The PDK used here is IHP SG13G2 with a modified .lib file: the timing, capacitance and power values were changed, while the .lef, .gds and wire RC files are unchanged. All results below are for the modified .lib, and differ from what the original PDK gives.

File: config.mk
export PLATFORM = ihp-sg13g2
export DESIGN_NAME = alu_md_controller
export DESIGN_NICKNAME = d
export VERILOG_FILES = /design/src/rtl/ALUType.sv /design/src/rtl/alu_md_controller.sv
export SDC_FILE = /design/constraint.sdc
export NUM_CORES = 1
export LEC_CHECK = 0
export ABC_AREA = 1
export BUFFER_PORTS_ARGS = -buffer_cell sg13g2_buf_2
export CAP_MARGIN = 20
export CORE_ASPECT_RATIO = 1.1
export CORE_MARGIN = 20
export CORE_UTILIZATION = 25
export CTS_CLUSTER_DIAMETER = 200
export DETAILED_ROUTE_END_ITERATION = 8
export LIB_FILES = /design/modified/sg13g2_stdcell_typ_1p20V_25C.lib
export PLACE_DENSITY = 0.45
export SETUP_SLACK_MARGIN = 0.4
export SYNTH_ARGS = -nofsm -noshare
export SYNTH_HDL_FRONTEND = slang
export SYNTH_SLANG_ARGS = --single-unit
export TNS_END_PERCENT = 20
File: constraint.sdc
create_clock -name clk -period 6.6 [get_ports clk]
set_input_delay 0.66 -clock clk [delete_from_list [all_inputs] [get_ports clk]]
set_output_delay 0.66 -clock clk [all_outputs]
set_load 0.01 [all_outputs]
File: src/rtl/ALUType.sv
// ALUType: ALU command encoding shared by the decoder and the ALU datapath.
package ALUType;
    typedef enum logic [3:0] {
        NONE, ADD, SUB, AND, OR, XOR, NOR, SLL, SRL, SRA,
        LESS_THAN, LESS_THAN_U, LUI, EQUAL
    } alu_cmd_t;
endpackage

File: src/rtl/alu_md_controller.sv
// alu_md_controller: MIPS ALU command decoder plus iterative multiply/divide unit owning HI/LO.
//   clk, rst            : clock, synchronous active-high reset
//   valid_in            : instruction on opcode/funct is live
//   opcode, funct       : instruction fields
//   rs_val, rt_val      : operands (dividend/multiplicand, divisor/multiplier)
//   alu_cmd_out, wb_sel : decoded ALU command and writeback source (0=ALU, 1=HI, 2=LO)
//   stall               : hold the current instruction while the MDU is busy
//   md_busy             : MDU is not idle
//   hi_out, lo_out      : HI/LO registers
// Optional macro ALU_MTHILO_EN adds mthi/mtlo writes to HI/LO.
module alu_md_controller #(
    parameter int XLEN = 32
) (
    input  logic              clk,
    input  logic              rst,
    input  logic              valid_in,
    input  logic [5:0]        opcode,
    input  logic [5:0]        funct,
    input  logic [XLEN-1:0]   rs_val,
    input  logic [XLEN-1:0]   rt_val,
    output ALUType::alu_cmd_t alu_cmd_out,
    output logic [1:0]        wb_sel,
    output logic              stall,
    output logic              md_busy,
    output logic [XLEN-1:0]   hi_out,
    output logic [XLEN-1:0]   lo_out
);
    import ALUType::*;
    localparam int CNT_W = $clog2(XLEN + 1);
    localparam logic [CNT_W-1:0] LAST = CNT_W'(XLEN - 1);
    typedef enum logic [1:0] {IDLE, RUN, FIX} state_t;
    state_t state, state_n;
    logic [CNT_W-1:0] cnt;
    logic [2*XLEN-1:0] acc, acc_step, prod_fix;
    logic [XLEN-1:0] opb, a_mag, b_mag, d_diff, quo_fix, rem_fix;
    logic [XLEN:0] m_sum, d_sh;
    logic op_div, neg_q, neg_r, s_a, s_b;
    logic r_type, is_mult, is_div, is_md, is_mfhi, is_mflo, is_mthi, is_mtlo, accept;

    assign r_type  = opcode == 6'h00;
    assign is_mult = r_type && funct[5:1] == 5'h0C;
    assign is_div  = r_type && funct[5:1] == 5'h0D;
    assign is_md   = is_mult | is_div;
    assign is_mfhi = r_type && funct == 6'h10;
    assign is_mflo = r_type && funct == 6'h12;
`ifdef ALU_MTHILO_EN
    assign is_mthi = r_type && funct == 6'h11;
    assign is_mtlo = r_type && funct == 6'h13;
`else
    assign is_mthi = 1'b0;
    assign is_mtlo = 1'b0;
`endif
    assign stall  = valid_in & (is_md | is_mfhi | is_mflo | is_mthi | is_mtlo) & md_busy;
    assign accept = valid_in & is_md & ~stall & (state == IDLE);
    assign wb_sel = is_mfhi ? 2'd1 : is_mflo ? 2'd2 : 2'd0;

    // funct[0] clear selects the signed variant (mult/div); work on magnitudes
    assign s_a   = ~funct[0] & rs_val[XLEN-1];
    assign s_b   = ~funct[0] & rt_val[XLEN-1];
    assign a_mag = s_a ? -rs_val : rs_val;
    assign b_mag = s_b ? -rt_val : rt_val;

    // multiply: acc = {partial product, remaining multiplier}, shifting right
    assign m_sum = {1'b0, acc[2*XLEN-1:XLEN]} + {1'b0, acc[0] ? opb : {XLEN{1'b0}}};
    // divide: acc = {remainder, dividend/quotient}, shifting left; a zero divisor
    // always subtracts, giving an all-ones quotient and the dividend as remainder
    assign d_sh   = {acc[2*XLEN-1:XLEN], acc[XLEN-1]};
    assign d_diff = d_sh[XLEN-1:0] - opb;
    assign acc_step = !op_div ? {m_sum, acc[XLEN-1:1]}
                    : d_sh >= {1'b0, opb} ? {d_diff, acc[XLEN-2:0], 1'b1}
                    : {d_sh[XLEN-1:0], acc[XLEN-2:0], 1'b0};

    assign prod_fix = neg_q ? -acc : acc;
    assign quo_fix  = neg_q ? -acc[XLEN-1:0] : acc[XLEN-1:0];
    assign rem_fix  = neg_r ? -acc[2*XLEN-1:XLEN] : acc[2*XLEN-1:XLEN];

    always_comb begin
        alu_cmd_out = NONE;
        if (r_type) begin
            case (funct)
                6'h20, 6'h21: alu_cmd_out = ADD;
                6'h22, 6'h23: alu_cmd_out = SUB;
                6'h24:        alu_cmd_out = AND;
                6'h25:        alu_cmd_out = OR;
                6'h26:        alu_cmd_out = XOR;
                6'h27:        alu_cmd_out = NOR;
                6'h00, 6'h04: alu_cmd_out = SLL;
                6'h02, 6'h06: alu_cmd_out = SRL;
                6'h03, 6'h07: alu_cmd_out = SRA;
                6'h2A:        alu_cmd_out = LESS_THAN;
                6'h2B:        alu_cmd_out = LESS_THAN_U;
                default:      alu_cmd_out = NONE;
            endcase
        end else begin
            case (opcode)
                6'h08, 6'h09: alu_cmd_out = ADD;
                6'h0C:        alu_cmd_out = AND;
                6'h0D:        alu_cmd_out = OR;
                6'h0E:        alu_cmd_out = XOR;
                6'h0A:        alu_cmd_out = LESS_THAN;
                6'h0B:        alu_cmd_out = LESS_THAN_U;
                6'h0F:        alu_cmd_out = LUI;
                6'h04, 6'h05: alu_cmd_out = EQUAL;
                default:      alu_cmd_out = NONE;
            endcase
        end
    end

    always_comb begin
        state_n = state;
        case (state)
            IDLE:    state_n = accept ? RUN : IDLE;
            RUN:     state_n = cnt == LAST ? FIX : RUN;
            default: state_n = IDLE;
        endcase
    end

    always_ff @(posedge clk) begin
        state <= rst ? IDLE : state_n;
    end

    always_ff @(posedge clk) begin
        if (rst) begin
            cnt     <= '0;
            acc     <= '0;
            opb     <= '0;
            op_div  <= 1'b0;
            neg_q   <= 1'b0;
            neg_r   <= 1'b0;
            hi_out  <= '0;
            lo_out  <= '0;
            md_busy <= 1'b0;
        end else begin
            md_busy <= state_n != IDLE;
            if (accept) begin
                acc    <= {{XLEN{1'b0}}, a_mag};
                opb    <= b_mag;
                op_div <= is_div;
                neg_q  <= s_a ^ s_b;
                neg_r  <= s_a;
                cnt    <= '0;
            end else if (state == RUN) begin
                acc <= acc_step;
                cnt <= cnt + 1'b1;
            end
            if (state == FIX) begin
                hi_out <= op_div ? rem_fix : prod_fix[2*XLEN-1:XLEN];
                lo_out <= op_div ? quo_fix : prod_fix[XLEN-1:0];
            end else if (valid_in && state == IDLE) begin
                if (is_mthi) hi_out <= rs_val;
                if (is_mtlo) lo_out <= rs_val;
            end
        end
    end
endmodule

File: ihp-sg13g2_excerpts/config.mk
# Some lines of ihp-sg13g2/config.mk
# The design's config.mk overrides what is set with ?=.
export DONT_USE_CELLS += \
sg13g2_lgcp_1 \
sg13g2_sighold \
sg13g2_slgcp_1 \
sg13g2_dfrbp_2
export CORE_MARGIN ?= 17.5
export PLACE_DENSITY ?= 0.65
export MIN_ROUTING_LAYER    ?= Metal2
export MAX_ROUTING_LAYER    ?= Metal5
File: ihp-sg13g2_excerpts/tech.lef
# Some lines of ihp-sg13g2/lef/sg13g2_tech.lef
LAYER Metal1
  TYPE ROUTING ;
  DIRECTION HORIZONTAL ;
  PITCH 0.42 ;
  WIDTH 0.16 ;
END Metal1
LAYER Metal2
  TYPE ROUTING ;
  DIRECTION VERTICAL ;
  PITCH 0.48 ;
  WIDTH 0.20 ;
END Metal2
LAYER Metal3
  TYPE ROUTING ;
  DIRECTION HORIZONTAL ;
  PITCH 0.42 ;
  WIDTH 0.20 ;
END Metal3
LAYER Metal4
  TYPE ROUTING ;
  DIRECTION VERTICAL ;
  PITCH 0.48 ;
  WIDTH 0.20 ;
END Metal4
LAYER Metal5
  TYPE ROUTING ;
  DIRECTION HORIZONTAL ;
  PITCH 0.42 ;
  WIDTH 0.20 ;
END Metal5
# Some lines of ihp-sg13g2/lef/sg13g2_stdcell.lef
SITE CoreSite
  CLASS CORE ;
  SIZE 0.48 BY 3.78 ;
END CoreSite
File: ihp-sg13g2_excerpts/setRC.tcl
# Some lines of ihp-sg13g2/setRC.tcl
# Resistance in kohm and capacitance in pF, per um of wire. Final timing uses extracted values instead.
set_layer_rc -layer Metal2 -resistance 2.53519E-03 -capacitance 1.69121E-04
set_layer_rc -layer Metal3 -resistance 1.54329E-03 -capacitance 1.82832E-04
set_layer_rc -layer Metal4 -resistance 6.31424E-04 -capacitance 1.66454E-04
set_layer_rc -layer Metal5 -resistance 6.84051E-04 -capacitance 8.57431E-05
set_wire_rc -signal -resistance 2.07259E-03 -capacitance 1.73072E-04
set_wire_rc -clock -resistance 2.48603E-03 -capacitance 1.44812E-04
File: ihp-sg13g2_excerpts/modified/cells.lib
/* Modified .lib (not the original IHP SG13G2 values) */
/* Excerpt of the modified library that the flow read. Cells: for some kinds of gate, the type with
   the most total area after synthesis of the first run. Some cells of the worst setup path after
   layout of the first run are included. Some of that path's arcs have their delay table, with only
   the index points near the path's slews and loads. Further tables are examples, with their first
   few index points only. Other cells, attributes and tables are omitted. */
/* /design/modified/sg13g2_stdcell_typ_1p20V_25C.lib (modified) */
library (sg13g2_stdcell_typ_1p20V_25C) {
  delay_model : table_lookup;
  capacitive_load_unit (1,pf);
  leakage_power_unit : "1pW";
  time_unit : "1ns";
  voltage_unit : "1V";
  nom_voltage : 1.2;
  power_lut_template (POWER_7x7ds1) {
    variable_1 : input_transition_time;
    variable_2 : total_output_net_capacitance;
  }
  lu_table_template (TIMING_DELAY_7x7ds1) {
    variable_1 : input_net_transition;
    variable_2 : total_output_net_capacitance;
  }
  power_lut_template (passive_POWER_7x1ds1) {
    variable_1 : input_transition_time;
  }
  cell (sg13g2_a21oi_1) {
    area : 9.072;
    cell_leakage_power : 43.5013;
    pin (Y) {
      direction : "output";
      function : "!((A1*A2)+B1)";
      max_capacitance : 0.3;
      timing () {
        related_pin : "A1";
        timing_sense : negative_unate;
        timing_type : combinational;
        cell_rise (TIMING_DELAY_7x7ds1) {
          index_1 ("0.0186, 0.0966");
          index_2 ("0.001, 0.0234");
          values ( \
            "0.0469102, 0.178703", \
            "0.0726478, 0.211162" \
          );
        }
      }
    }
    pin (A1) {
      direction : "input";
      capacitance : 0.00232072;
    }
    pin (A2) {
      direction : "input";
      capacitance : 0.00234811;
    }
    pin (B1) {
      direction : "input";
      capacitance : 0.00221628;
    }
  }
  cell (sg13g2_and2_1) {
    area : 9.072;
    cell_leakage_power : 52.2918;
    pin (X) {
      direction : "output";
      function : "(A*B)";
      max_capacitance : 0.3;
      timing () {
        related_pin : "A";
        timing_sense : positive_unate;
        timing_type : combinational;
        cell_rise (TIMING_DELAY_7x7ds1) {
          index_1 ("0.0186, 0.0966");
          index_2 ("0.001, 0.0234");
          values ( \
            "0.0583418, 0.118872", \
            "0.0866687, 0.148056" \
          );
        }
      }
    }
    pin (A) {
      direction : "input";
      capacitance : 0.00188149;
    }
    pin (B) {
      direction : "input";
      capacitance : 0.00187673;
    }
  }
  cell (sg13g2_buf_1) {
    area : 7.2576;
    cell_leakage_power : 68.3965;
    pin (X) {
      direction : "output";
      function : "A";
      max_capacitance : 0.3;
      timing () {
        related_pin : "A";
        timing_sense : positive_unate;
        timing_type : combinational;
        cell_rise (TIMING_DELAY_7x7ds1) {
          index_1 ("0.6408, 1.263");
          index_2 ("0.001, 0.0234, 0.039");
          values ( \
            "0.158292, 0.229087, 0.268748", \
            "0.20678, 0.289958, 0.329547" \
          );
        }
      }
    }
    pin (A) {
      direction : "input";
      capacitance : 0.00230866;
    }
  }
  cell (sg13g2_dfrbpq_1) {
    area : 48.9888;
    cell_leakage_power : 193.996;
    pin (Q) {
      direction : "output";
      function : "IQ";
      max_capacitance : 0.3;
      timing () {
        related_pin : "CLK";
        timing_sense : non_unate;
        timing_type : rising_edge;
        cell_rise (TIMING_DELAY_7x7ds1) {
          index_1 ("0.0186, 0.0966");
          index_2 ("0.001, 0.0234");
          values ( \
            "0.15006, 0.212694", \
            "0.186128, 0.249314" \
          );
        }
      }
    }
    pin (CLK) {
      direction : "input";
      capacitance : 0.00204956;
      internal_power () {
        rise_power (passive_POWER_7x1ds1) {
          index_1 ("0.0186, 0.0966");
          values ( \
            "0.00640714, 0.00618309" \
          );
        }
      }
    }
    pin (D) {
      direction : "input";
      capacitance : 0.00105052;
    }
    pin (RESET_B) {
      direction : "input";
      capacitance : 0.00376413;
    }
    ff (IQ,IQN) {
      clear : "RESET_B'";
      clocked_on : "CLK";
      next_state : "D";
    }
  }
  cell (sg13g2_inv_1) {
    area : 5.4432;
    cell_leakage_power : 31.5016;
    pin (Y) {
      direction : "output";
      function : "!(A)";
      max_capacitance : 0.3;
      timing () {
        related_pin : "A";
        timing_sense : negative_unate;
        timing_type : combinational;
        cell_fall (TIMING_DELAY_7x7ds1) {
          index_1 ("0.0186, 0.0966, 0.174");
          index_2 ("0.001, 0.0234, 0.039");
          values ( \
            "0.014714, 0.0533897, 0.0788899", \
            "0.0293663, 0.087209, 0.115057", \
            "0.037301, 0.112402, 0.145167" \
          );
        }
      }
      internal_power () {
        related_pin : "A";
        rise_power (POWER_7x7ds1) {
          index_1 ("0.0186, 0.0966");
          index_2 ("0.001, 0.0234, 0.039");
          values ( \
            "0.00103249, 0.00132772, 0.00132366", \
            "0.00103219, 0.00116338, 0.00121551" \
          );
        }
      }
    }
    pin (A) {
      direction : "input";
      capacitance : 0.00286745;
    }
  }
  cell (sg13g2_nand2_1) {
    area : 7.2576;
    cell_leakage_power : 48.7474;
    pin (Y) {
      direction : "output";
      function : "!(A*B)";
      max_capacitance : 0.3;
      timing () {
        related_pin : "A";
        timing_sense : negative_unate;
        timing_type : combinational;
        cell_rise (TIMING_DELAY_7x7ds1) {
          index_1 ("0.0186, 0.0966, 0.174");
          index_2 ("0.001, 0.0234");
          values ( \
            "0.0229452, 0.0877289", \
            "0.0441427, 0.130808", \
            "0.0547211, 0.164941" \
          );
        }
      }
    }
    pin (A) {
      direction : "input";
      capacitance : 0.00271277;
    }
    pin (B) {
      direction : "input";
      capacitance : 0.00279943;
    }
  }
  cell (sg13g2_nor2_1) {
    area : 7.2576;
    cell_leakage_power : 49.7541;
    pin (Y) {
      direction : "output";
      function : "!(A+B)";
      max_capacitance : 0.3;
    }
    pin (A) {
      direction : "input";
      capacitance : 0.00215888;
    }
    pin (B) {
      direction : "input";
      capacitance : 0.00207253;
    }
  }
  cell (sg13g2_nor2b_1) {
    area : 9.072;
    pin (Y) {
      direction : "output";
      function : "!(A+!B_N)";
      max_capacitance : 0.3;
      timing () {
        related_pin : "A";
        timing_sense : negative_unate;
        timing_type : combinational;
        cell_fall (TIMING_DELAY_7x7ds1) {
          index_1 ("0.0186, 0.0966");
          index_2 ("0.001, 0.0234");
          values ( \
            "0.0190225, 0.0641299", \
            "0.0374789, 0.104216" \
          );
        }
      }
    }
    pin (A) {
      direction : "input";
      capacitance : 0.00207567;
    }
    pin (B_N) {
      direction : "input";
      capacitance : 0.00160881;
    }
  }
  cell (sg13g2_o21ai_1) {
    area : 9.072;
    cell_leakage_power : 89.9144;
    pin (Y) {
      direction : "output";
      function : "!((A1+A2)*B1)";
      max_capacitance : 0.3;
      timing () {
        related_pin : "A1";
        timing_sense : negative_unate;
        timing_type : combinational;
        cell_fall (TIMING_DELAY_7x7ds1) {
          index_1 ("0.0186, 0.0966");
          index_2 ("0.001, 0.0234, 0.039");
          values ( \
            "0.0254885, 0.0777612, 0.113353", \
            "0.0402667, 0.0971053, 0.132954" \
          );
        }
      }
      internal_power () {
        related_pin : "B1";
        rise_power (POWER_7x7ds1) {
          index_1 ("0.0186, 0.0966, 0.174");
          index_2 ("0.001, 0.0234");
          values ( \
            "0.000880331, 0.00114729", \
            "0.000800608, 0.0010246", \
            "0.000877684, 0.000949406" \
          );
        }
      }
    }
    pin (A1) {
      direction : "input";
      capacitance : 0.00364127;
    }
    pin (A2) {
      direction : "input";
      capacitance : 0.00360785;
    }
    pin (B1) {
      direction : "input";
      capacitance : 0.0034664;
    }
  }
  cell (sg13g2_or2_1) {
    area : 9.072;
    cell_leakage_power : 79.2775;
    pin (X) {
      direction : "output";
      function : "(A+B)";
      max_capacitance : 0.3;
      timing () {
        related_pin : "A";
        timing_sense : positive_unate;
        timing_type : combinational;
        cell_rise (TIMING_DELAY_7x7ds1) {
          index_1 ("0.0186, 0.0966, 0.174");
          index_2 ("0.001, 0.0234");
          values ( \
            "0.043966, 0.095426", \
            "0.0729537, 0.124822", \
            "0.0916477, 0.144194" \
          );
        }
      }
    }
    pin (A) {
      direction : "input";
      capacitance : 0.00187625;
    }
    pin (B) {
      direction : "input";
      capacitance : 0.00174581;
    }
  }
  cell (sg13g2_tiehi) {
    area : 7.2576;
    cell_leakage_power : 29.033;
    pin (L_HI) {
      direction : "output";
      function : "1";
    }
  }
  cell (sg13g2_xnor2_1) {
    area : 14.5152;
    cell_leakage_power : 93.4882;
    pin (Y) {
      direction : "output";
      function : "!(A^B)";
      max_capacitance : 0.3;
      timing () {
        related_pin : "A";
        timing_sense : non_unate;
        timing_type : combinational;
        cell_rise (TIMING_DELAY_7x7ds1) {
          index_1 ("0.0186, 0.0966");
          index_2 ("0.001, 0.0234, 0.039");
          values ( \
            "0.0386212, 0.132355, 0.196206", \
            "0.0581758, 0.155194, 0.219304" \
          );
        }
      }
    }
    pin (A) {
      direction : "input";
      capacitance : 0.00421634;
    }
    pin (B) {
      direction : "input";
      capacitance : 0.00381623;
    }
  }
}
(results with the modified .lib)
# Word-level counts from Yosys, hierarchy flattened
# Memories as Yosys holds them, arrays and structs flattened.
# Cells that the tools add are included.
[classes]
addsub = 8
order_cmp = 1
n_eq_ne = 7
mux = 21
bitwise = 13
reduce_logical = 10
[op_table]
columns = ["op", "n"]
rows = [
  ["$mux 32", 11],
  ["$mux 64", 3],
  ["$neg 32->32", 4],
  ["$neg 64->64", 1],
  ["$add 32x32->33", 1],
  ["$ge 33x32->1", 1],
  ["$sub 32x32->32", 1],
  ["$eq 6x5->1 const B", 3],
  ["$eq 5x4->1 const B", 2],
  ["$mux 4", 2],
  ["$and 1x1->1", 7],
  ["$add 6x1->6 const B", 1],
  ["$logic_not 6->1", 1],
  ["$mux 2", 3],
  ["$logic_and 1x1->1", 4],
  ["$logic_not 2->1", 2],
  ["$pmux 2 s2", 1],
  ["$reduce_bool 2->1", 2],
  ["$or 1x1->1", 3],
  ["$eq 2x1->1 const B", 1],
  ["$eq 2x2->1 const B", 1],
  ["$not 1->1", 2],
  ["$reduce_or 2->1", 1],
  ["$mux 1", 1],
  ["$xor 1x1->1", 1],
]
[word_totals]
register_bits = 172
mem_bits_ro = 320
memories = 2
[memory_table]
columns = ["name", "depth", "word_bits", "rd", "rd_ports_with_merged_regs", "write_ports", "line_no", "source"]
rows = [
  ["(name not given)", 64, 4, 1, 0, 0, "alu_md_controller.sv:80", "case (funct)"],
  ["(name not given)", 16, 4, 1, 0, 0, "alu_md_controller.sv:95", "case (opcode)"],
]

# Depth between registers and ports, before layout
# Gate-level depths: netlist of the first run.
[depth]
depth_word = 13
depth_mapped = 44
ltp_nobuf = 42

# Worst setup path after synthesis of the first run
# OpenSTA, ideal clock, no wires.
[synth_path]
path_kind = "input -> register"
startpoint = "in rt_val[0]"
endpoint = "reg opb[30]"
setup_ps = 108
arrival_time_ps = 2776
setup_slack_ps = 3716
cell_stages = 44
path_buffers = 2
cell_sequence = "or3_2 -> or2_2 -> buf_2 -> nor3_1 -> nand2b_2 -> nor2_1 -> inv_1 -> nor2_1 -> inv_1 -> nor2_1 -> inv_1 -> nor2_1 -> inv_1 -> nor2_2 -> inv_1 -> nor2_1 -> inv_1 -> nor2_1 -> [8 not listed] -> inv_1 -> nor2_2 -> inv_1 -> nor2_2 -> inv_1 -> nor2_1 -> inv_1 -> nor2_2 -> inv_1 -> nor2_2 -> nand2b_1 -> or3_2 -> buf_2 -> nor4_2 -> nor2_1 -> xnor2_1 -> a21o_1 -> inv_1"
[synth_between]
elab_chain_len = 2
[synth_rtl]
columns = ["element", "line_no", "source"]
rows = [
  ["start, declared", "alu_md_controller.sv:20", "input logic [XLEN-1:0] rt_val,"],
  ["$neg 32->32", "alu_md_controller.sv:61", "assign b_mag = s_b ? -rt_val : rt_val;"],
  ["$mux 32", "alu_md_controller.sv:61", ""],
  ["end signal, assigned", "alu_md_controller.sv:137", "opb <= b_mag;"],
  ["end, declared", "alu_md_controller.sv:35", "logic [XLEN-1:0] opb, a_mag, b_mag, d_diff, quo_fix, rem_fix;"],
]
# Every way passes these cells.
# A chain may end at the register's enable or synchronous reset.

# Worst setup path after layout of the first run
[layout_path]
startpoint = "reg opb[0]"
endpoint = "reg acc[47]"
[layout_between]
elab_chain_len = 3
word_cells_on_any_way = 6
cone_classes = "add/sub (2); order compare (1); mux (3)"
[layout_rtl]
columns = ["element", "line_no", "source"]
rows = [
  ["$mux 32 (tied with other cells)", "alu_md_controller.sv:64", "assign m_sum = {1'b0, acc[2*XLEN-1:XLEN]} + {1'b0, acc[0] ? opb : {XLEN{1'b0}}};"],
  ["$add 32x32->33 or $mux 64 (tied branches)", "alu_md_controller.sv:64, alu_md_controller.sv:70", ""],
  ["$mux 64 *", "alu_md_controller.sv:69", "assign acc_step = !op_div ? {m_sum, acc[XLEN-1:1]}"],
  ["end signal, assigned", "alu_md_controller.sv:136", "acc <= {{XLEN{1'b0}}, a_mag};"],
  ["end signal, assigned", "alu_md_controller.sv:143", "acc <= acc_step;"],
  ["end, declared", "alu_md_controller.sv:34", "logic [2*XLEN-1:0] acc, acc_step, prod_fix;"],
]
# Mark *: on every way between the ends. The rest lies on a longest branch, timed or not.

# Use of the excerpt's cells after synthesis of the first run
[synth_cell_usage]
columns = ["cell", "n", "total_area_um2"]
rows = [
  ["dfrbpq_1", 172, 8426.1],
  ["o21ai_1", 410, 3719.5],
  ["inv_1", 449, 2444.0],
  ["xnor2_1", 122, 1770.9],
  ["nand2_1", 238, 1727.3],
  ["nor2_1", 208, 1509.6],
  ["a21oi_1", 159, 1442.4],
  ["buf_1", 121, 878.2],
  ["nor2b_1", 38, 344.7],
  ["and2_1", 21, 190.5],
  ["or2_1", 4, 36.3],
  ["tiehi", 1, 7.3],
  ["other types (29)", 294, 3478.1],
  ["total", 2237, 25974.8],
]

# Cell delays on the worst setup path of the routed design of the first run
# Extracted parasitics: loads include the wires, and delays are computed at the effective capacitance, not at the whole load.
[layout_path_start]
path_kind = "register -> register"
launch_clock_arrival_ns = 0.2712
[layout_arcs]
columns = ["cell", "pins", "edge_in_out", "input_wire_delay_ns", "input_slew_ns", "fanout", "load_cap_pF", "arc_delay_ns"]
rows = [
  ["dfrbpq_1", "CLK -> Q", "rise -> rise", 0.0000, 0.0207, 2, 0.0111, 0.1793],
  ["inv_1", "A -> Y", "rise -> fall", 0.0000, 0.0522, 4, 0.0167, 0.0538],
  ["nor2_1", "B -> Y", "fall -> rise", 0.0001, 0.0468, 2, 0.0103, 0.0875],
  ["o21ai_1", "A1 -> Y", "rise -> fall", 0.0001, 0.0902, 2, 0.0133, 0.0700],
  ["inv_1", "A -> Y", "fall -> rise", 0.0002, 0.0539, 1, 0.0048, 0.0311],
  ["o21ai_1", "A2 -> Y", "rise -> fall", 0.0000, 0.0248, 2, 0.0113, 0.0467],
  ["o21ai_1", "A2 -> Y", "fall -> rise", 0.0002, 0.0475, 3, 0.0170, 0.1009],
  ["inv_1", "A -> Y", "rise -> fall", 0.0002, 0.1081, 1, 0.0046, 0.0401],
  ["o21ai_1", "A2 -> Y", "fall -> rise", 0.0000, 0.0265, 2, 0.0085, 0.0630],
  ["nor2b_1", "A -> Y", "rise -> fall", 0.0001, 0.0642, 1, 0.0043, 0.0382],
  ["o21ai_1", "A2 -> Y", "fall -> rise", 0.0000, 0.0250, 2, 0.0100, 0.0683],
  ["nor2b_1", "A -> Y", "rise -> fall", 0.0001, 0.0709, 1, 0.0043, 0.0402],
  ["[14 not listed]", "n/a", "n/a", "n/a", "n/a", "n/a", "n/a", "n/a"],
  ["o21ai_1", "A2 -> Y", "fall -> rise", 0.0000, 0.0333, 2, 0.0095, 0.0686],
  ["nor2b_1", "A -> Y", "rise -> fall", 0.0001, 0.0695, 1, 0.0050, 0.0417],
  ["o21ai_1", "A2 -> Y", "fall -> rise", 0.0000, 0.0275, 2, 0.0158, 0.0917],
  ["o21ai_1", "A2 -> Y", "rise -> fall", 0.0003, 0.1018, 3, 0.0119, 0.0634],
  ["a21oi_1", "A1 -> Y", "fall -> rise", 0.0001, 0.0477, 2, 0.0115, 0.1192],
  ["o21ai_1", "A2 -> Y", "rise -> fall", 0.0002, 0.1174, 5, 0.0206, 0.0892],
  ["nor3_1", "C -> Y", "fall -> rise", 0.0001, 0.0752, 7, 0.0653, 0.5600],
  ["buf_1", "A -> X", "rise -> rise", 0.0021, 0.7172, 7, 0.0317, 0.2573],
  ["nor3_1", "C -> Y", "rise -> fall", 0.0007, 0.1283, 1, 0.0071, 0.0647],
  ["o21ai_1", "A1 -> Y", "fall -> rise", 0.0001, 0.0435, 1, 0.0032, 0.0503],
  ["inv_1", "A -> Y", "rise -> fall", 0.0000, 0.0382, 1, 0.0031, 0.0224],
  ["nor2b_1", "A -> Y", "fall -> rise", 0.0000, 0.0145, 1, 0.0029, 0.0394],
]
[layout_path_end]
arrival_time_ns = 3.3529
required_time_ns = 6.7628
setup_slack_ns = 3.4099

(results with the modified .lib)
==> summary.txt, run 1 <==
Power and ir drop
  • Pleak: 2294 nW
  • Total power: 1.876 mW
  • Power Dens Cells: 61.62 nW/µm²
  • VDD IR max: 1014 µV

Clocking
  • Clk sink count: 172
  • Total CTS buffers: 49
  • # Post-CTS Setup Buffers: 0
  • Reg clk slew, reported paths: 0.02 ns
  • Clock Path Buffers: 3
  • Skew-Pair Late Insertion Delay: 0.28 ns
  • Cts-stage hold buffer count: 0
  • Post-cts resize count: 0
  • Root Buffer: buf_16
  • CTS H-tree lvls: 5
  • CTS tree: built

Route
  • Vias after detailed routing: 13920
  • DR vias/cell: 5.373
  • WL Metal4: 962 µm
  • Post-route Metal2 wirelength: 30720 µm
  • Top routing layer in use: Metal5
  • DRC Markers: 0
  • First-pass iteration count of the detailed router: 5
  • Number of DRC markers in iteration 0: 484
  • Metal3 WL: 33140 µm
  • Post-route ant nets: 0
  • Routed wire length per instance: 25.04 µm
  • WL final: 64860 µm

Die
  • Die area: 131300 µm²
  • Placeable Area: 102000 µm²
  • Die height: 378.1 µm
  • Well-Tap Cells: 0
  • Num rows: 88
  • Initial Utilization: 25.46%
  • Die width: 347.3 µm
  • I/O pins: 151

Min path
  • Worst hold endpoint: lo_out[0]$_SDFFE_PP0P_
  • Hold_sp: lo_out[0]$_SDFFE_PP0P_
  • Hold Crit Class: reg -> reg
  • Hold depth: 2

Outcome
  • Status: finished, violations left
  • Violated checks: fanout limit

Worst setup path
  • Reg-to-Reg Start: opb[0]$_SDFFE_PP0P_
  • FF-to-FF path depth: 37
  • Reg2Reg Capture Point: acc[47]$_SDFFE_PP0P_
  • CP arrival: 3.35 ns
  • R2R setup slack: 3.41 ns
  • Critical path's slowest cell: nor3_1
  • Critical-path maximum fanout: 7
  • Critical Path Most Common Cell: o21ai_1
  • Critical Path Start Type: register
  • Data required, critical path: 6.76 ns
  • CP Capture Type: register
  • Setup CP Type: reg -> reg
  • Slowest Stage Delay on Critical Path: 0.56 ns

STA
  • Setup TNS: 0 ns
  • Final Cycle Share: 48.34%
  • Worst Skew: 0.008277 ns
  • RSZ-0062 raised after global routing: no
  • Max frequency: 313.5 MHz
  • Max-fanout violation count: 1
  • Final setup viols: 0
  • Rel. slew slack: 71.40%
  • Worst Tran Pin Value: 0.7172 ns
  • Fin. Hold Viols: 0
  • Setup WS post-layout: 3.410 ns
  • Slew Viols, Final: 0
  • Min Tclk post-route: 3.190 ns

Synthesis
  • Top-area cell type share of the netlist area: 32.44%
  • Synth Register Bits: 172
  • Area contributors post-synth: dfrbpq_1 32%, o21ai_1 14%, inv_1 9.4%
  • Biggest area consumer among synthesized cells: dfrbpq_1
  • Main synth FF type: dfrbpq_1
  • Post-Syn Area: 25970 µm²
  • Unique masters post-synth: 41
  • Sequential share of the synthesized area: 32.44%
  • Syn avg cell area: 11.61 µm²
  • Synth Warn #: 1
  • Syn Inst Count: 2237

Placed design
  • DP HPWL: 53730 µm
  • Pre-CTS WS: 3.382 ns
  • RePlAce Congestion: 0.4912
  • Inst Count DP: 2529
  • Number of port buffers: 150

Global routing
  • Global-route wire length before repair: 98540 µm
  • Pin count of the biggest net entering global routing: 17
  • All-Layer GR Usage: 6.448%
  • Initial antenna violation count: 3
  • Vias in the first global route: 14390
  • GRT Residual Overflow: 0

Flow run
  • Maximum capacitance violations: 0

Final layout
  • Util after Layout: 29.84%
  • Fill count: 7225
  • Most common cell after layout, fill and taps aside: inv_1
  • Ant. Diodes: 0
  • Final Net Count: 2659
  • Fin cells: 2590
  • Most frequent cells in the layout: 449 x inv_1, 410 x o21ai_1, 238 x nand2_1
  • Layout area overhead: 17.19%
  • Layout cell share with drive strength beyond 1: 10.15%
[power by group]
group,internal [mW],switching (mW),total (mW)
Sequential,0.821,0.000351,0.821
Clock,0.569,0.403,0.975
Combinational,0.0217,0.0579,0.0797
Total,1.41,0.461,1.88
[worst max-delay path: cells and delay by family (launching register included)]
family                 cells  cell delay (ns)
AO/OA/AOI/OAI             19             1.42
AND/OR/NAND/NOR           11             1.02
buffers and inverters      7             0.44
flip-flops                 1             0.18
[sequential cells by signal (all words and copies together), names as in the netlist]
register / cells
cnt: 6
neg_r: 1
op_div: 1
md_busy: 1
lo_out: 32
acc: 64
opb: 32
state: 2
neg_q: 1
hi_out: 32
[cells in the mapped netlist (all sizes together), types with 4 or more instances]
| cell type | instances |
|---|---|
| inv | 460 |
| o21ai | 410 |
| nand2 | 251 |
| nor2 | 230 |
| dfrbpq | 172 |
| a21oi | 163 |
| buf | 156 |
| xnor2 | 122 |
| nor3 | 67 |
| nor2b | 40 |
| a21o | 36 |
| xor2 | 30 |
| and2 | 21 |
| a221oi | 19 |
| nand3 | 17 |
| nand2b | 13 |
| nand4 | 8 |
| nor4 | 6 |
| or2 | 5 |
| a22oi | 4 |
[per-stage QoR]
step,hold slack [ns],instance area (µm²)
detailed placement,0.2597,28130
floorplan,0.2463,27220
CTS,0.2659,30440
global placement,0.2607,28130
finish,0.2657,30440
global route,0.2835,30440
[metal layers]
metal | global-route usage (%) | vias to the layer above
Metal5 | 0 | -
Metal4 | 0.07388 | 10
Metal3 | 12.02 | 184
Metal2 | 13.83 | 6073
Metal1 | - | 7648
[kinds of logic after synthesis]
group	after synthesis	synth area share, %
buf+inv	616	15.14
simple gates	664	20.81
xor+xnor	152	8.494
compound gates	632	23.09
flops	172	32.44
other cells	1	0.02794
[cell type report]
class	count	area, µm²	area share, %
inverter	460	2566	8.428
multi-input combinational	1448	13610	44.70
sequential	172	8426	27.68
timing repair buffer	277	2283	7.498
clock buffer	61	2310	7.588
tie	172	1248	4.101
[worst max-delay path by stage]
stage / cells past startpoint / end / startpoint
after floorplan: 44 / opb[30]$_SDFFE_PP0P_ / rt_val[0]
after global placement: 43 / opb[30]$_SDFFE_PP0P_ / rt_val[0]
after detailed placement: 29 / acc[30]$_SDFFE_PP0P_ / rs_val[0]
after CTS: 32 / acc[42]$_SDFFE_PP0P_ / acc[33]$_SDFFE_PP0P_
after global routing: 32 / acc[41]$_SDFFE_PP0P_ / acc[33]$_SDFFE_PP0P_
final: 37 / acc[47]$_SDFFE_PP0P_ / opb[0]$_SDFFE_PP0P_
Note: power is estimated with default switching activity, not from simulation.
==> run 2: changes to the inputs <==
- PLACE_DENSITY: 0.45 -> 0.46
- clock period: 6.6 -> 2.6 ns (I/O delays scaled with it)
(results with the modified .lib)
==> run 2 against run 1 <==
Against the previous run:
- the run ends with fanout limit, setup timing unresolved
- hold slack worse by 0.10 ns
- core utilization is 2.5 points higher
- final cell count is 9.2% higher
- clock-buffer cell count is 1 higher
- flip-flop and latch count stayed put
- sequential share of layout area is 2.1 points lower
- first-iteration DRC count is 12% higher
- fmax is 5.8% higher
- highest routed layer unchanged
==> summary.txt, run 2 (same netlist as run 1, synthesis figures left out) <==
Final layout
  • Most frequent cells in the layout: 440 x inv_1, 410 x o21ai_1, 317 x buf_1
  • Fin cells: 2829 (+9.2%)
  • Layout cell share with drive strength beyond 1: 14.17% (+4.0 points)
  • Flip-flop count of the largest register after layout: 64 (unchanged)
  • Fill count: 7102 (-1.7%)
  • Register area: 8432 µm² (about the same)
  • Layout area overhead: 27.10%
  • Most common cell after layout, fill and taps aside: inv_1
  • Final instance area: 33010 µm² (+8.5%)
  • Ant. Diodes: 0 (unchanged)
  • Area of the multi-input gates: 13910 µm² (+2.2%)
  • Final Net Count: 2897 (+9.0%)
  • Util after Layout: 32.36% (+2.5 points)
  • Biggest register: acc

Clocking
  • Clock Path Buffers: 3 (unchanged)
  • Reg clk slew, reported paths: 0.02 ns (about the same)
  • CTS tree: built
  • Skew-Pair Late Insertion Delay: 0.28 ns (about the same)
  • Clk sink count: 172 (unchanged)
  • Total CTS buffers: 49 (unchanged)
  • CTS H-tree lvls: 5 (unchanged)
  • Root Buffer: buf_16

Min path
  • Hold_sp: rst
  • Hold Crit Class: in -> reg

Global routing
  • Initial antenna violation count: 1 (-2)
  • Global-route wire length before repair: 102000 µm (+3.6%)
  • GR Util Metal4: 0.02248% (-0.051 points)
  • Vias in the first global route: 15350 (+6.7%)
  • GR Metal3 Demand/Resource: 12.41% (+0.39 points)
  • All-Layer GR Usage: 6.653% (+0.21 points)
  • GRT Residual Overflow: 0 (unchanged)
  • Routing usage on Metal2: 14.31% (+0.49 points)
  • Pin count of the biggest net entering global routing: 17 (unchanged)
  • GR peak layer: Metal2

Route
  • Vias after detailed routing: 14750 (+6.0%)
  • Routed wire length per instance: 23.87 µm (-4.7%)
  • First-pass iteration count of the detailed router: 5 (unchanged)
  • DR vias/cell: 5.212 (-3.0%)
  • Post-route ant nets: 0 (unchanged)
  • DRC Markers: 0 (unchanged)
  • WL final: 67530 µm (+4.1%)
  • Number of DRC markers in iteration 0: 543 (+12%)

Placed design
  • RePlAce Congestion: 0.4888 (-0.49%)
  • DP HPWL: 54530 µm (+1.5%)
  • Pre-CTS WS: -0.07656 ns (-3.458 ns)
  • Number of port buffers: 150 (unchanged)
  • Area post-placement: 29300 µm² (+4.1%)
  • Inst Count DP: 2675 (+5.8%)

Power and ir drop
  • Gate power share: 4.6% (+0.4 points)
  • Pint: 3.599 mW (+150%)
  • VDD IR max: 17770 µV (+1700%)
  • Total power: 4.803 mW (+160%)
  • Power Dens Cells: 145.5 nW/µm² (+140%)
  • Switch share: 25.01% (+0.41 points)
  • Clk network pwr share: 52.0% (about the same)
  • Share of power burned in registers: 43.4% (-0.4 points)
  • Net Sw Power: 1.201 mW (+160%)
  • Pleak: 2237 nW (-2.5%)

STA
  • Final Cycle Share: 116.0% (+68 points)
  • Min Tclk post-route: 3.015 ns (-0.1748 ns)
  • RSZ-0062 raised after global routing: yes
  • Max-fanout violation count: 1 (unchanged)
  • Fin. Hold Viols: 0 (unchanged)
  • Rel. slew slack: 81.75% (+10 points)
  • Max frequency: 331.6 MHz (+5.8%)
  • Final setup viols: 27 (+27)
  • Setup WS post-layout: -0.4153 ns (-3.825 ns)
  • Hold WS: 0.1614 ns (-0.1043 ns)
  • Worst Skew: 0.01005 ns (+0.001777 ns)
  • Worst Tran Pin Value: 0.4577 ns (-0.2595 ns)
  • Slew Viols, Final: 0 (unchanged)
  • Setup TNS: -2.902 ns (-2.902 ns)

Worst setup path
  • Reg-to-Reg Start: acc[0]$_SDFFE_PP0P_
  • Worst Setup SP: acc[0]$_SDFFE_PP0P_
  • Critical Path Most Common Cell: buf_1
  • CP Capture Type: register
  • Critical Path Start Type: register
  • Critical-path maximum fanout: 2 (-5)
  • Setup CP Type: reg -> reg
  • Buf+Inv Stages, Crit Path: 39 (+32)
  • Critical path's slowest cell: dfrbpq_2
  • Slowest Stage Delay on Critical Path: 0.22 ns (-0.34 ns)
  • CP arrival: 3.19 ns (-0.16 ns)
  • Top Family by Delay on Critical Path: buffers and inverters
  • Data required, critical path: 2.77 ns (-3.99 ns)

Outcome
  • Status: finished, violations left
  • Violated checks: fanout limit, setup timing

Die
  • Initial Utilization: 25.46% (unchanged)
  • Placeable Area: 102000 µm² (unchanged)
  • Die height: 378.1 µm (unchanged)
  • Die width: 347.3 µm (unchanged)
  • Well-Tap Cells: 0 (unchanged)
  • I/O pins: 151 (unchanged)
  • Die area: 131300 µm² (unchanged)
  • Num rows: 88 (unchanged)

Flow run
  • Maximum capacitance violations: 0 (unchanged)
## run 2: changes by cell type in the layout (fill, tap and decap cells not counted), moves of 9 or more
cell	previous run	this run
a21oi_1	159	142
buf_2	150	191
a21oi_2	4	21
inv_1	449	440
buf_8	0	15
nor2_2	22	47
buf_1	139	317
nor2_1	208	183
nand2_2	13	24
nand2_1	238	227
## run 2: routing by layer
layer	routed length (µm)	vias up	part of all wire, %
Metal5	14	-	0.021
Metal4	1227	2	1.8
Metal1	-	8123	-
Metal2	32450	6410	48
Metal3	33830	211	50
## run 2: worst reg2reg max path: cells and delay by family (launching register included)
family          cells  stage delay, ns
flops               1            0.22
xor+xnor            1            0.06
simple gates        1            0.17
compound gates      2            0.08
buf+inv            39            2.40
## run 2: worst paths after layout
check	endpoint	slack, ns	cells after the start
worst max-delay path	lo_out[5]$_SDFFE_PP0P_	-0.42	43
worst min-delay path	state[1]$_SDFF_PP0_	0.16	2
worst max register to register	lo_out[5]$_SDFFE_PP0P_	-0.42	43
worst min register to register	lo_out[0]$_SDFFE_PP0P_	0.27	2
## run 2: what timing repair did
item | in CTS | in global routing
setup endpoints to repair | 76 | 86
pin swaps | 47 | 99
setup buffers | 74 | 18
resized for setup | 43 | 92
hold buffers | 0 | 0
## run 2: layout make-up
| type | instances | share of cell area, % |
|---|---|---|
| Sequential cell | 172 | 25.54 |
| Timing Repair Buffer | 515 | 13.69 |
| Multi-Input combinational cell | 1448 | 42.12 |
| Tie cell | 172 | 3.781 |
| Inverter | 460 | 7.853 |
| Clock buffer | 62 | 7.018 |
## run 2: power groups by stage
stage | clock network [mW] | logic [mW] | registers [mW]
global placement | 0 | 0.205 | 2.10
finish | 2.50 | 0.223 | 2.08
floorplan | 0 | 0.117 | 2.10
detailed placement | 0 | 0.207 | 2.10
global route | 2.68 | 0.261 | 2.08
CTS | 2.55 | 0.215 | 2.08
==> run 3: changes to the inputs <==
- GPL_TIMING_DRIVEN: unset -> 0
(results with the modified .lib)
==> run 3 against run 2 <==
Against the previous run:
- the run still ends with fanout limit, setup timing unresolved
- flip-flop and latch count is the same
- clock-buffer cell count down 1
- largest cell class unchanged
- critical endpoint is now acc[35]$_SDFFE_PP0P_
- critical path depth increased by 5
- via count up 8.0%
- register-to-register slack got worse by 0.23 ns
- sequential share of layout area is 0.37 points lower
- sequential power hardly changed
- die area unchanged
==> summary.txt, run 3 (same netlist as run 1, synthesis figures left out) <==
Outcome
  • Status: finished, violations left
  • Violated checks: fanout limit, setup timing

Clocking
  • Total CTS buffers: 49 (unchanged)
  • Cts-stage hold buffer count: 0 (unchanged)
  • Clk sink count: 172 (unchanged)
  • CTS H-tree lvls: 5 (unchanged)
  • Clock Path Buffers: 3 (unchanged)
  • Root Buffer: buf_16
  • Reg clk slew, reported paths: 0.02 ns (about the same)
  • Skew-Pair Late Insertion Delay: 0.28 ns (about the same)
  • CTS tree: built

Placed design
  • Area post-placement: 29260 µm² (-0.11%)
  • Number of port buffers: 146 (-2.7%)
  • DP HPWL: 67500 µm (+24%)
  • Inst Count DP: 2648 (-1.0%)
  • RePlAce Congestion: 0.4891 (about the same)

Die
  • Placeable Area: 102000 µm² (unchanged)
  • Die width: 347.3 µm (unchanged)
  • Num rows: 88 (unchanged)
  • Die height: 378.1 µm (unchanged)
  • Initial Utilization: 25.46% (unchanged)
  • Die area: 131300 µm² (unchanged)
  • Well-Tap Cells: 0 (unchanged)
  • I/O pins: 151 (unchanged)

Power and ir drop
  • Pleak: 2233 nW (-0.18%)
  • Total power: 4.819 mW (+0.34%)
  • Power Dens Cells: 143.9 nW/µm² (-1.1%)
  • VDD IR max: 3281 µV (-82%)

Final layout
  • Ant. Diodes: 0 (unchanged)
  • Util after Layout: 32.83% (+0.47 points)
  • Flip-flop count of the largest register after layout: 64 (unchanged)
  • Final Net Count: 2939 (+1.4%)
  • Final instance area: 33500 µm² (+1.5%)
  • Fin cells: 2870 (+1.4%)
  • Most frequent cells in the layout: 444 x inv_1, 410 x o21ai_1, 342 x buf_1
  • Layout cell share with drive strength beyond 1: 14.15% (-0.028 points)
  • Most common cell after layout, fill and taps aside: inv_1
  • Layout area overhead: 28.95%
  • Biggest register: acc

Route
  • WL final: 83110 µm (+23%)
  • First-pass iteration count of the detailed router: 4 (-1)
  • Number of DRC markers in iteration 0: 994 (+83%)
  • Vias after detailed routing: 15930 (+8.0%)
  • Post-route ant nets: 0 (unchanged)
  • DRC Markers: 0 (unchanged)
  • DR vias/cell: 5.550 (+6.5%)
  • Routed wire length per instance: 28.96 µm (+21%)

STA
  • Setup WS post-layout: -0.6460 ns (-0.2307 ns)
  • Rel. slew slack: 85.22% (+3.5 points)
  • Worst Tran Pin Value: 0.3706 ns (-0.08710 ns)
  • Final setup viols: 51 (+89%)
  • Worst Skew: 0.007843 ns (-0.002212 ns)
  • Final Cycle Share: 124.8% (+8.9 points)
  • Slew Viols, Final: 0 (unchanged)
  • Hold WS: 0.1492 ns (-0.01217 ns)
  • RSZ-0062 raised after global routing: yes
  • Min Tclk post-route: 3.246 ns (+0.2307 ns)
  • Max frequency: 308.1 MHz (-7.1%)
  • Max-fanout violation count: 1 (unchanged)
  • Fin. Hold Viols: 0 (unchanged)

Worst setup path
  • Critical Path Start Type: register
  • Critical path's slowest cell: dfrbpq_1
  • CP arrival: 3.41 ns (+0.22 ns)
  • CP Capture Type: register
  • Slowest Stage Delay on Critical Path: 0.17 ns (-0.05 ns)
  • Data required, critical path: 2.76 ns (about the same)
  • Critical-path maximum fanout: 3 (+1)
  • Setup CP Type: reg -> reg
  • Critical Path Most Common Cell: buf_1

Global routing
  • All-Layer GR Usage: 8.053% (+1.4 points)
  • Pin count of the biggest net entering global routing: 17 (unchanged)
  • Global-route wire length before repair: 117600 µm (+15%)
  • GRT Residual Overflow: 0 (unchanged)
  • Initial antenna violation count: 2 (+1)
  • Vias in the first global route: 15310 (-0.31%)

Flow run
  • Maximum capacitance violations: 0 (unchanged)

Min path
  • Hold Crit Class: in -> reg
## run 3: where the power goes
part | internal [mW] | switching, mW
clock | 1.45 | 1.05
sequential | 2.08 | 0.000450
combinational | 0.0642 | 0.173
## run 3: repair_timing
action,CTS,global route
setup buffers,113,48
gates resized for setup,76,63
endpoints found under the hold margin,0,0
pin swaps,54,61
endpoints found under the setup margin,86,89
## run 3: per-stage QoR
stage,setup WS [ns],setup TNS [ns]
floorplan,0.1127,0
global placement,-0.4305,-15.76
detailed placement,-0.6003,-27.59
CTS,-0.2997,-4.334
global route,-0.8185,-22.57
finish,-0.6460,-7.628
## run 3: final cells by class
| type | instances | area, µm² |
|---|---|---|
| fillers | 7039 | 68530 |
| multi-input cells | 1448 | 13880 |
| flip-flops and latches | 172 | 8430 |
| repair buffers | 401 | 3509 |
| inverters | 460 | 2578 |
| clock buffers | 61 | 2310 |
| plain buffers | 156 | 1542 |
| tie cells | 172 | 1248 |
## run 3: worst paths after layout
path	cells past startpoint	startpoint	slack, ns	end
worst max-delay path	48	acc[32]$_SDFFE_PP0P_	-0.65	acc[35]$_SDFFE_PP0P_
worst max register to register	48	acc[32]$_SDFFE_PP0P_	-0.65	acc[35]$_SDFFE_PP0P_
worst min-delay path	3	rt_val[31]	0.15	opb[31]$_SDFFE_PP0P_
worst min register to register	2	cnt[2]$_SDFFE_PP0P_	0.27	state[1]$_SDFF_PP0_
## run 3: layer usage
layer   global-route usage (%)  wire [µm]
Metal5                       0         62
Metal3                   12.99      36930
Metal2                   19.31      40780
Metal4                  0.5975       5334
## run 3: critical path, delay by kind of cell (launching register included)
family                    cells  cell delay [ns]
xor gates and xnor gates      1             0.06
DFF                           1             0.17
AOI/OAI and AO/OA             4             0.23
and+or+nand+nor               1             0.03
buffers and inverters        42             2.61
